### src/rtl/prog_loader.sv
// Boot-image loader: validates an "ASRM" header, copies the payload into program
// memory, verifies an 8-bit additive checksum and only then releases the CPU.
module prog_loader #(
    parameter int unsigned ADDR_WIDTH = 6
) (
    input  logic                  clk,
    input  logic                  reset,
    input  logic                  restart,
    input  logic [7:0]            in_data,
    input  logic                  in_valid,
    output logic                  in_ready,
    output logic [ADDR_WIDTH-1:0] mem_addr,
    output logic [7:0]            mem_data,
    output logic                  mem_we,
    output logic                  cpu_reset_n,
    output logic                  done,
    output logic                  error
);

    localparam int unsigned DEPTH   = 1 << ADDR_WIDTH;
    localparam int unsigned MAX_LEN = DEPTH - 4;
    localparam int unsigned LEN_W   = 16;

    typedef enum logic [2:0] {
        S_MAGIC,
        S_LEN_LO,
        S_LEN_HI,
        S_DATA,
        S_CHECK,
        S_DONE,
        S_ERROR
    } state_t;

    state_t                  state_q, state_d;
    logic [1:0]              idx_q, idx_d;
    logic [LEN_W-1:0]        len_q, len_d;
    logic [LEN_W-1:0]        cnt_q, cnt_d;
    logic [7:0]              sum_q, sum_d;
    logic                    in_ready_q, in_ready_d;
    logic                    mem_we_q, mem_we_d;
    logic [ADDR_WIDTH-1:0]   mem_addr_q, mem_addr_d;
    logic [7:0]              mem_data_q, mem_data_d;
    logic                    done_q, done_d;
    logic                    error_q, error_d;
    logic                    cpu_reset_n_q, cpu_reset_n_d;
    logic                    accept_c;

    // Expected header byte for a given magic index ("ASRM").
    function automatic logic [7:0] magic_byte(input logic [1:0] i);
        logic [7:0] b;
        case (i)
            2'd0:    b = 8'h41;
            2'd1:    b = 8'h53;
            2'd2:    b = 8'h52;
            default: b = 8'h4D;
        endcase
        return b;
    endfunction

    assign accept_c = in_valid && in_ready_q;

    // Next-state, counters and registered-output targets.
    always_comb begin
        state_d    = state_q;
        idx_d      = idx_q;
        len_d      = len_q;
        cnt_d      = cnt_q;
        sum_d      = sum_q;
        mem_we_d   = 1'b0;
        mem_addr_d = mem_addr_q;
        mem_data_d = mem_data_q;

        case (state_q)
            S_MAGIC: begin
                if (accept_c) begin
                    if (in_data == magic_byte(idx_q)) begin
                        mem_we_d   = 1'b1;
                        mem_addr_d = ADDR_WIDTH'(idx_q);
                        mem_data_d = in_data;
                        if (idx_q == 2'd3) begin
                            idx_d   = 2'd0;
                            state_d = S_LEN_LO;
                        end else begin
                            idx_d = idx_q + 2'd1;
                        end
                    end else begin
                        state_d = S_ERROR;
                    end
                end
            end
            S_LEN_LO: begin
                if (accept_c) begin
                    len_d   = {len_q[15:8], in_data};
                    state_d = S_LEN_HI;
                end
            end
            S_LEN_HI: begin
                if (accept_c) begin
                    len_d = {in_data, len_q[7:0]};
                    cnt_d = '0;
                    // Oversize images would overrun memory, so they abort here.
                    if (32'({in_data, len_q[7:0]}) > MAX_LEN) begin
                        state_d = S_ERROR;
                    end else if ({in_data, len_q[7:0]} == 16'd0) begin
                        state_d = S_CHECK;
                    end else begin
                        state_d = S_DATA;
                    end
                end
            end
            S_DATA: begin
                if (accept_c) begin
                    mem_we_d   = 1'b1;
                    mem_addr_d = ADDR_WIDTH'(cnt_q + 16'd4);
                    mem_data_d = in_data;
                    sum_d      = sum_q + in_data;
                    cnt_d      = cnt_q + 16'd1;
                    if ((cnt_q + 16'd1) == len_q) begin
                        state_d = S_CHECK;
                    end
                end
            end
            S_CHECK: begin
                if (accept_c) begin
                    state_d = (in_data == sum_q) ? S_DONE : S_ERROR;
                end
            end
            S_DONE, S_ERROR: begin
                if (restart) begin
                    state_d = S_MAGIC;
                    idx_d   = 2'd0;
                    len_d   = '0;
                    cnt_d   = '0;
                    sum_d   = '0;
                end
            end
            default: begin
                state_d = S_MAGIC;
            end
        endcase

        // Status outputs track the state being entered so they are registered.
        in_ready_d    = (state_d != S_DONE) && (state_d != S_ERROR);
        done_d        = (state_d == S_DONE);
        error_d       = (state_d == S_ERROR);
        cpu_reset_n_d = (state_d == S_DONE);
    end

    // State and output registers with asynchronous active-low reset.
    always_ff @(posedge clk or negedge reset) begin
        if (!reset) begin
            state_q       <= S_MAGIC;
            idx_q         <= 2'd0;
            len_q         <= '0;
            cnt_q         <= '0;
            sum_q         <= '0;
            in_ready_q    <= 1'b0;
            mem_we_q      <= 1'b0;
            mem_addr_q    <= '0;
            mem_data_q    <= '0;
            done_q        <= 1'b0;
            error_q       <= 1'b0;
            cpu_reset_n_q <= 1'b0;
        end else begin
            state_q       <= state_d;
            idx_q         <= idx_d;
            len_q         <= len_d;
            cnt_q         <= cnt_d;
            sum_q         <= sum_d;
            in_ready_q    <= in_ready_d;
            mem_we_q      <= mem_we_d;
            mem_addr_q    <= mem_addr_d;
            mem_data_q    <= mem_data_d;
            done_q        <= done_d;
            error_q       <= error_d;
            cpu_reset_n_q <= cpu_reset_n_d;
        end
    end

    assign in_ready    = in_ready_q;
    assign mem_we      = mem_we_q;
    assign mem_addr    = mem_addr_q;
    assign mem_data    = mem_data_q;
    assign done        = done_q;
    assign error       = error_q;
    assign cpu_reset_n = cpu_reset_n_q;

endmodule
### config.mk
export PLATFORM = asap7
export DESIGN_NAME = prog_loader
export DESIGN_NICKNAME = d
export VERILOG_FILES = /design/src/rtl/prog_loader.sv
export SDC_FILE = /design/constraint.sdc
export NUM_CORES = 1
export LEC_CHECK = 0
export ABC_AREA = 1
export BUFFER_PORTS_ARGS = -buffer_cell BUFx3_ASAP7_75t_R
export CORE_ASPECT_RATIO = 1.5
export CORE_MARGIN = 2.5
export CORE_UTILIZATION = 50
export CORNER = BC
export CTS_BUF_LIST = BUFx4_ASAP7_75t_R BUFx8_ASAP7_75t_R
export CTS_CLUSTER_SIZE = 40
export DETAILED_ROUTE_END_ITERATION = 8
export PLACE_DENSITY = 0.73
export SYNTH_ARGS = -nofsm -noshare
export SYNTH_HDL_FRONTEND = slang
export SYNTH_SLANG_ARGS = --single-unit
### constraint.sdc
# times in ps, capacitances in fF
create_clock -name clk -period 650 [get_ports clk]
set_input_delay 97.5 -clock clk [delete_from_list [all_inputs] [get_ports clk]]
set_output_delay 97.5 -clock clk [all_outputs]
set_load 5 [all_outputs]
==> results of run 1 <==
## kinds of logic after synthesis
| family | synth area share, % |
|---|---|
| AO/OA/AOI/OAI | 17.56 |
| XOR/XNOR | 5.335 |
| adder cells (fa/ha/maj) | 1.915 |
| buffers and inverters | 9.622 |
| flip-flops | 37.35 |
| other | 0.06840 |
| AND/OR/NAND/NOR | 28.16 |
## path summary, 6_finish.rpt
path | from | to | cells after the start
max in group asynchronous | reset | idx_q[1]$_DFFE_PN0P_ | 1
hold / removal | cnt_q[7]$_DFFE_PN0P_ | cnt_q[7]$_DFFE_PN0P_ | 1
hold reg to reg | cnt_q[7]$_DFFE_PN0P_ | cnt_q[7]$_DFFE_PN0P_ | 1
min in group asynchronous | reset | cnt_q[9]$_DFFE_PN0P_ | 1
setup reg to reg | state_q[1]$_DFF_PN0_ | mem_data[5]$_DFFE_PN0P_ | 7
setup / recovery | state_q[1]$_DFF_PN0_ | mem_data[5]$_DFFE_PN0P_ | 7
## synth_stat cells (6+ instances only)
cell type	number
INVx1	92
DFFASRHQNx1	63
NOR2x1	63
AO21x1	59
AND3x1	39
NAND2x1	32
AOI21x1	23
AND2x2	17
XOR2x2	15
BUFx2	13
OAI21x1	13
AND4x1	7
FAx1	6
INVx2	6
OA21x2	6
## worst reg2reg max path: cells and delay by family, from the launching register on
kind,cells,stage delay (ps)
AND/OR/NAND/NOR,2,98
buffers and inverters,3,72
AO/OA/AOI/OAI,2,67
flip-flops,1,66
## report_power, final
part	leakage, nW	switching [mW]	internal (mW)
clock	1.25	0.0569	0.0506
sequential	6.77	0.0463	0.185
combinational	28.2	0.267	0.199
## layout make-up
type,instances,area [um^2]
clock inverters,5,0.3791
fillers,680,51.55
clock buffers,11,1.268
tie cells,63,2.756
flip-flops and latches,63,23.88
multi-input cells,324,33.87
repair buffers,31,2.858
inverters,99,4.447
well taps,100,2.916
## flip-flops by register name (all words and copies together) (netlist names)
name and cells:
cnt_q 16, len_q 16, mem_data 8, sum_q 8
mem_addr 6, state_q 3, idx_q 2, cpu_reset_n 1
error 1, in_ready 1, mem_we 1
## stage by stage
stage | instance area (um^2) | worst slack, ps | cells
after global placement | 70.49 | 304.9 | 679
after detailed placement | 70.73 | 300.9 | 680
after floorplan | 66.66 | 306.1 | 569
final | 72.38 | 331.7 | 696
after CTS | 72.38 | 333.6 | 696
after global routing | 72.38 | 321.2 | 696
## metal layers
layer	global-route usage (%)	vias to the layer above	routed length, um
M7	0	-	0
M6	0	0	0
M5	1.641	0	34
M4	1.396	38	77
M3	12.76	172	702
M2	10.66	2413	398
M1	-	1690	-
==> out/results.tsv, run 1 <==
stage	metric	value	unit
run_status	outcome	finished clean	
timing	tns	0	ps
yosys	ys_ff_latch	63	
power	vdd_ir_drop_max	2.285	mV
clock_tree	cts_buffer_depth	2	
power	cellLeakagePower	36.17	nW
floorplanning	num_rows	50	
clock_tree	cts-root-buf	BUFx4	
timing	fin_crit_sh	48.97	%
yosys	synth_top_area_share	37.35	%
grt	grt_usage	5.537	%
setup_path	required	682	ps
clock_tree	cts_setup_buffers	0	
drt	ant_nets	0	
clock_tree	cts_resized	0	
run	cap_violations	0	
setup_path	path_cells	INVx2, AND3x1, AND2x2, INVx1, AOI21x1, BUFx12, AO21x1	
cells_and_area	area_growth	13.18	%
setup_path	arrival	351	ps
setup_path	reg2reg_slack	332	ps
setup_path	cpLargestDelayFamily	simple AND/OR/NAND/NOR gates	
floorplanning	die_y	18.85	um
clock_tree	h-tree-depth	3	
placed_design	port_buffers	30	
grt	grt_pass1_wl	1936	um
floorplanning	start_util	51.60	%
clock_tree	cts.reportedPaths.clkPinSlew	17	ps
drt	drc	0	
setup_path	cp-start-kind	register	
yosys	synth_area_leaders	DFFASRHQNx1, NOR2x1, AO21x1, INVx1, AND3x1	
grt	grt_pass1_vias	4042	
drt	wl_per_cell	1.743	um
setup_path	cp_max_fo	19	
drt	vias	4313	
yosys	synth-seq-area-share	37.35	%
timing	rsz0062_at_grt	no	
cells_and_area	antenna_cells	0	
clock_tree	clk_latency	47	ps
cells_and_area	nNetsFinal	609	
placed_design	place_congestion	0.5747	
timing	relSlewSlack	53.48	%
yosys	synth-main-ff-cell	DFFASRHQNx1	
timing	layout_min_cycle_time	318.3	ps
yosys	ys_async_sr_fraction	100.0	%
power	powerDensity	11120	nW/um^2
clock_tree	cts_buffers	9	
floorplanning	die_width	14.23	um
timing	hold_viol_final	0	
setup_path	criticalPathCategory	register to register	
power	power	804.5	uW
timing	finClkSkew	3.131	ps
yosys	synth_area_per_cell	0.1261	um^2
grt	grt_max_degree	64	
yosys	synth_warnings	1	
yosys	ys_types	35	
timing	fin_hold_ws	49.43	ps
cells_and_area	final_common_cell	INVx1	
clock_tree	cts_hold_buf	0	
yosys	syn_area	63.95	um^2
min_path	worst_hold_path_type	register to register	
floorplanning	dieArea	268.3	um^2
timing	worst_pin_slew	148.8	ps
drt	routed_wl	1213	um
yosys	synthCells	507	
timing	finalSetupViolCount	0	
yosys	synth_top_area_cell	DFFASRHQNx1	
cells_and_area	layout-drive-gt1-share	18.12	%
grt	overflow	0	
setup_path	end_kind	register	
setup_path	max_stage_delay	66	ps
clock_tree	cts_tree	done	
drt	drtPass1Iterations	4	
floorplanning	core-area	123.9	um^2
floorplanning	io_pins	31	
placed_design	dp_hpwl	948.8	um
drt	drt_iter0_drc	110	
drt	drt-vias-per-instance	6.197	
cells_and_area	layout_common_cells	INVx1, NOR2x1, DFFASRHQNx1, TIEHIx1, AO21x1	
timing	max_freq	3141	MHz
setup_path	worst_path_max_delay_cell	DFFASRHQNx1	
timing	slew_viol_final	0	
cells_and_area	final_util	58.40	%
setup_path	crit_buf_inv	3	
clock_tree	clock_sinks	63	
(Power assumes the default switching activity.)
==> run 2: changes to the inputs <==
--- a/config.mk
+++ b/config.mk
@@ -5,7 +5,7 @@
 export SDC_FILE = /design/constraint.sdc
 export NUM_CORES = 1
 export LEC_CHECK = 0
-export ABC_AREA = 1
+export ABC_AREA = 0
 export BUFFER_PORTS_ARGS = -buffer_cell BUFx3_ASAP7_75t_R
 export CORE_ASPECT_RATIO = 1.5
 export CORE_MARGIN = 2.5
==> constraint.sdc (replaced) <==
# times in ps, capacitances in fF
create_clock -name clk -period 310 [get_ports clk]
set_input_delay 46.5 -clock clk [delete_from_list [all_inputs] [get_ports clk]]
set_output_delay 46.5 -clock clk [all_outputs]
set_load 5 [all_outputs]
==> out/results.tsv, run 2 <==
stage	metric	value	unit
run_status	outcome	finished clean	
grt	grt_pass1_vias	4130	
timing	tns	0	ps
yosys	ys_ff_latch	63	
clock_tree	cts_setup_buffers	0	
timing	fin_crit_sh	97.89	%
setup_path	crit_start	sum_q[0]$_DFFE_PN0P_	
setup_path	r2r-start	sum_q[0]$_DFFE_PN0P_	
floorplanning	dieArea	260.6	um^2
setup_path	max_stage_delay	48	ps
setup_path	arrival	337	ps
yosys	ys_types	37	
clock_tree	cts_buffer_depth	2	
setup_path	cp-start-kind	register	
clock_tree	cts.reportedPaths.clkPinSlew	17	ps
drt	vias	4364	
floorplanning	num_rows	49	
drt	drt_iter0_drc	109	
setup_path	end_kind	register	
cells_and_area	final_common_cell	INVx1	
clock_tree	cts_tree	done	
min_path	worst_hold_path_type	input pin to asynchronous set/reset pin	
timing	worst_pin_slew	157.8	ps
clock_tree	clock_sinks	63	
drt	routed_wl	1294	um
floorplanning	die_y	18.56	um
timing	finClkSkew	2.909	ps
cells_and_area	nNetsFinal	566	
power	power	1.363	mW
cells_and_area	layout-drive-gt1-share	25.72	%
timing	fin_ws	6.547	ps
yosys	synthCells	458	
timing	slew_viol_final	0	
cells_and_area	reg_top3	cnt_q: 16 flops, len_q: 16 flops	
drt	drt-vias-per-instance	6.714	
timing	hold_viol_final	0	
drt	ant_nets	0	
timing	max_freq	3295	MHz
grt	grt_pass1_wl	2022	um
setup_path	worst_path_max_delay_cell	DFFASRHQNx1	
yosys	synthTopCellsByCount	INVx1, DFFASRHQNx1, AO21x1	
run	cap_violations	0	
drt	drtPass1Iterations	3	
placed_design	dp_hpwl	1003	um
power	vdd_ir_drop_max	3.866	mV
drt	wl_per_cell	1.991	um
placed_design	place_ws	9.831	ps
timing	fin_hold_ws	19.35	ps
setup_path	path_cells	INVx1, NAND2x1, FAx1, FAx1, INVx1, FAx1, INVx1, FAx1, INVx1, FAx1, FAx1, XOR2x2, AND3x1, AO21x1	
yosys	synth_top_area_cell	DFFASRHQNx1	
placed_design	post_dp_cell_area	68.38	um^2
floorplanning	core-area	118.6	um^2
power	powerDensity	19460	nW/um^2
setup_path	criticalPathCategory	register to register	
power	cellLeakagePower	36.61	nW
yosys	synth-main-ff-cell	DFFASRHQNx1	
clock_tree	h-tree-depth	3	
cells_and_area	stdcell_area	70.06	um^2
grt	grt_max_degree	64	
yosys	synth_warnings	1	
floorplanning	die_width	14.04	um
cells_and_area	layout_common_cells	INVx1, DFFASRHQNx1, TIEHIx1, BUFx3, AO21x1	
grt	grt_usage	6.000	%
clock_tree	clk_latency	47	ps
yosys	ys_async_sr_fraction	100.0	%
setup_path	cpLargestDelayFamily	adder cells	
timing	relSlewSlack	50.68	%
grt	overflow	0	
cells_and_area	antenna_cells	0	
setup_path	reg2reg_slack	7	ps
yosys	syn_area	61.28	um^2
setup_path	required	343	ps
yosys	synth.most_common_cell	INVx1	
setup_path	cp_max_fo	3	
placed_design	place_congestion	0.5530	
setup_path	crit_top_cell	FAx1	
timing	rsz0062_at_grt	yes	
timing	layout_min_cycle_time	303.5	ps
floorplanning	io_pins	31	
timing	finalSetupViolCount	0	
drt	drc	0	
cells_and_area	area_growth	14.32	%
clock_tree	cts_resized	0	
clock_tree	cts_hold_buf	0	
setup_path	crit_buf_inv	4	
yosys	synth-seq-area-share	38.97	%
yosys	synth_top_area_share	38.97	%
floorplanning	start_util	51.67	%
clock_tree	cts-root-buf	BUFx4	
clock_tree	cts_buffers	9	
placed_design	port_buffers	30	
yosys	synth_area_leaders	DFFASRHQNx1, AO21x1, XNOR2x2, INVx1, OAI21x1	
yosys	synth_area_per_cell	0.1338	um^2
[run 2: cell types whose count changed in the layout (fill, tap and decap cells not counted), sizes merged, moves of 12 or more]
| cell | before | now |
|---|---|---|
| AO21 | 59 | 46 |
| AOI21 | 23 | 3 |
| BUF | 42 | 60 |
| INV | 104 | 70 |
| NAND2 | 37 | 18 |
| NOR2 | 68 | 12 |
| OAI21 | 13 | 25 |
| OR3 | 2 | 25 |
| XNOR2 | 3 | 23 |
[run 2: report_power, final]
group          leakage [nW]  internal [mW]  switching (mW)  total, mW
clock                  1.21          0.110           0.112      0.222
sequential             6.69          0.359          0.0632      0.422
combinational          28.7          0.326           0.392      0.719
[run 2: cell type report]
type,count,area (um^2)
Clock buffer,12,1.371
Inverter,67,2.931
Clock inverter,3,0.2187
Multi-Input combinational cell,296,31.84
Timing Repair Buffer,48,4.199
Tap cell,98,2.858
Tie cell,63,2.756
Sequential cell,63,23.88
Fill cell,632,48.54
[run 2: cells by family after synthesis]
group / after synthesis / share of synthesized area, %
buffers and inverters: 98 / 8.994
XOR/XNOR: 30 / 7.875
AND/OR/NAND/NOR: 152 / 23.32
flip-flops: 63 / 38.97
adder cells (fa/ha/maj): 7 / 2.213
other: 1 / 0.07138
AO/OA/AOI/OAI: 107 / 18.56
[run 2: path summary, 6_finish.rpt]
kind,endpoint,cells past startpoint
min in group clk,cpu_reset_n$_DFF_PN0_,3
worst max-delay path,sum_q[7]$_DFFE_PN0P_,14
worst max register to register,sum_q[7]$_DFFE_PN0P_,14
max in group asynchronous,cnt_q[9]$_DFFE_PN0P_,1
worst min-delay path,mem_addr[4]$_DFFE_PN0P_,1
worst min register to register,sum_q[5]$_DFFE_PN0P_,1
[run 2: per-stage QoR]
| step | cells | util, % |
|---|---|---|
| after global placement | 634 | 57.66 |
| after floorplan | 520 | - |
| after global routing | 650 | 59.07 |
| after CTS | 649 | 59.00 |
| final | 650 | 59.07 |
| after detailed placement | 634 | 57.66 |
[run 2: per-layer routing]
layer | GRT usage [%] | routed length, um | up-vias
M3 | 14.24 | 751 | 262
M6 | 0 | 0 | 0
M4 | 1.522 | 102 | 49
M1 | - | - | 1645
M5 | 1.925 | 45 | 0
M2 | 10.98 | 394 | 2408
M7 | 0 | 0 | -
[run 2: worst reg2reg max path, stage by stage, from the launching register on]
cell and delay [ps]:
DFFASRHQNx1 48, INVx1 12, NAND2x1 13, FAx1 20, FAx1 22, INVx1 13, FAx1 17, INVx1 12
FAx1 17, INVx1 12, FAx1 22, FAx1 22, XOR2x2 30, AND3x1 18, AO21x1 12
==> run 3: changes to the inputs <==
--- a/config.mk
+++ b/config.mk
@@ -15,6 +15,8 @@
 export CTS_CLUSTER_SIZE = 40
 export DETAILED_ROUTE_END_ITERATION = 8
 export PLACE_DENSITY = 0.73
+export RECOVER_POWER = 100
+export REMOVE_ABC_BUFFERS = 1
 export SYNTH_ARGS = -nofsm -noshare
 export SYNTH_HDL_FRONTEND = slang
 export SYNTH_SLANG_ARGS = --single-unit
==> out/results.tsv, run 3 (same netlist as run 2, synthesis figures left out) <==
stage	metric	value	unit
clock_tree	cts_hold_buf	0	
cells_and_area	area_growth	13.54	%
timing	finClkSkew	3.417	ps
timing	fin_ws	8.420	ps
power	switching_power	571.4	uW
run	cap_violations	0	
power	swShare	43.08	%
setup_path	worst_path_max_delay_cell	DFFASRHQNx1	
cells_and_area	layout-drive-gt1-share	25.86	%
floorplanning	start_util	51.67	%
drt	drc	0	
timing	layout_min_cycle_time	301.6	ps
cells_and_area	reg_top3	cnt_q: 16 flops, len_q: 16 flops	
clock_tree	cts_tree	done	
setup_path	criticalPathCategory	register to register	
timing	tns	0	ps
power	comb_power_share	52.7	%
clock_tree	cts_buffers	9	
drt	drt-vias-per-instance	6.639	
setup_path	max_stage_delay	48	ps
setup_path	arrival	335	ps
timing	finalSetupViolCount	0	
min_path	worst_hold_path_type	input pin to register	
setup_path	path_cells	INVx1, NAND2x1, FAx1, FAx1, INVx1, FAx1, INVx1, FAx1, INVx1, FAx1, FAx1, XOR2x2, AND3x1, AO21x1	
drt	vias	4322	
power	seqPwrFrac	31.8	%
grt	grt_max_degree	64	
setup_path	crit_top_cell	FAx1	
floorplanning	io_pins	31	
grt	overflow	0	
power	powerDensity	19070	nW/um^2
placed_design	place_congestion	0.5664	
grt	grt_usage	6.073	%
clock_tree	clk_latency	47	ps
floorplanning	die_width	14.04	um
drt	drt_iter0_drc	85	
setup_path	cp_max_fo	3	
power	vdd_ir_drop_max	4.018	mV
timing	rsz0062_at_grt	yes	
floorplanning	core-area	118.6	um^2
placed_design	dp_hpwl	991.2	um
cells_and_area	antenna_cells	0	
timing	max_freq	3316	MHz
clock_tree	cts_buffer_depth	2	
run_status	outcome	finished clean	
grt	grt_pass1_vias	4093	
clock_tree	cts_resized	0	
power	cellLeakagePower	35.79	nW
timing	slew_viol_final	0	
setup_path	end_kind	register	
power	power	1.327	mW
cells_and_area	nNetsFinal	566	
floorplanning	dieArea	260.6	um^2
setup_path	cp-start-kind	register	
clock_tree	h-tree-depth	3	
drt	ant_nets	0	
drt	drtPass1Iterations	6	
setup_path	crit_buf_inv	4	
timing	fin_hold_ws	25.95	ps
power	clock_power_share	15.6	%
cells_and_area	final_common_cell	INVx1	
clock_tree	cts.reportedPaths.clkPinSlew	17	ps
cells_and_area	layout_common_cells	INVx1, DFFASRHQNx1, TIEHIx1, AO21x1, AND3x1	
setup_path	required	343	ps
timing	worst_pin_slew	203.9	ps
setup_path	cpLargestDelayFamily	adder cells	
clock_tree	clock_sinks	63	
grt	grt_pass1_wl	2045	um
drt	routed_wl	1280	um
clock_tree	cts-root-buf	BUFx4	
drt	wl_per_cell	1.966	um
power	p_int	755.1	uW
timing	fin_crit_sh	97.28	%
floorplanning	die_y	18.56	um
placed_design	place_ws	11.80	ps
floorplanning	num_rows	49	
timing	relSlewSlack	36.28	%
timing	hold_viol_final	0	
placed_design	port_buffers	30	
==> run 3: metrics by stage <==
stage	util, %	instances	cell area, um^2
floorplan	-	489	61.41
global placement	57.73	635	68.47
detailed placement	57.73	635	68.47
CTS	58.96	651	69.93
global route	58.67	651	69.58
finish	58.67	651	69.58
==> run 3: area by class of cell <==
cell class / count / area, um^2
Tap cell: 98 / 2.858
Clock inverter: 6 / 0.4374
Multi-Input combinational cell: 296 / 31.84
Timing Repair Buffer: 48 / 3.849
Clock buffer: 10 / 1.021
Fill cell: 658 / 49.02
Sequential cell: 63 / 23.88
Tie cell: 63 / 2.756
Inverter: 67 / 2.931
==> run 3: worst reg2reg max path, stage delays in order (launching register included) <==
cell         delay, ps
DFFASRHQNx1         48
INVx1               12
NAND2x1             13
FAx1                20
FAx1                22
INVx1               13
FAx1                17
INVx1               13
FAx1                17
INVx1               12
FAx1                22
FAx1                21
XOR2x2              30
AND3x1              18
AO21x1              12
==> run 3: repair_timing <==
item	in CTS	in global routing
endpoints found under the hold margin	0	0
setup endpoints to repair	0	1
setup buffers	0	0
==> run 3: final timing paths <==
check                                     start                 endpoint  slack (ps)  depth (start not counted)
max in group asynchronous                 reset    cpu_reset_n$_DFF_PN0_         230                          1
max reg2reg                sum_q[0]$_DFFE_PN0P_     sum_q[7]$_DFFE_PN0P_           8                         14
min reg2reg                sum_q[5]$_DFFE_PN0P_     sum_q[5]$_DFFE_PN0P_          44                          1
min                                     restart    cpu_reset_n$_DFF_PN0_          26                          3
max                        sum_q[0]$_DFFE_PN0P_     sum_q[7]$_DFFE_PN0P_           8                         14
min in group asynchronous                 reset  mem_addr[2]$_DFFE_PN0P_          39                          1
==> run 3: per-layer routing <==
metal | wire length [um] | vias up | track usage [%] | part of all wire [%]
M1 | - | 1645 | - | -
M2 | 384 | 2413 | 10.99 | 30
M3 | 745 | 229 | 14.60 | 58
M4 | 118 | 35 | 1.963 | 9.2
M5 | 31 | 0 | 1.406 | 2.4
M6 | 0 | 0 | 0 | 0
M7 | 0 | - | 0 | 0
==> run 3: power groups by stage <==
stage | clock network (mW) | registers (mW) | logic [mW]
2_1_floorplan | 0 | 0.434 | 0.561
3_3_place_gp | 0 | 0.427 | 0.707
3_5_place_dp | 0 | 0.429 | 0.714
4_1_cts | 0.208 | 0.422 | 0.716
5_1_grt | 0.217 | 0.428 | 0.727
6_report | 0.206 | 0.422 | 0.698
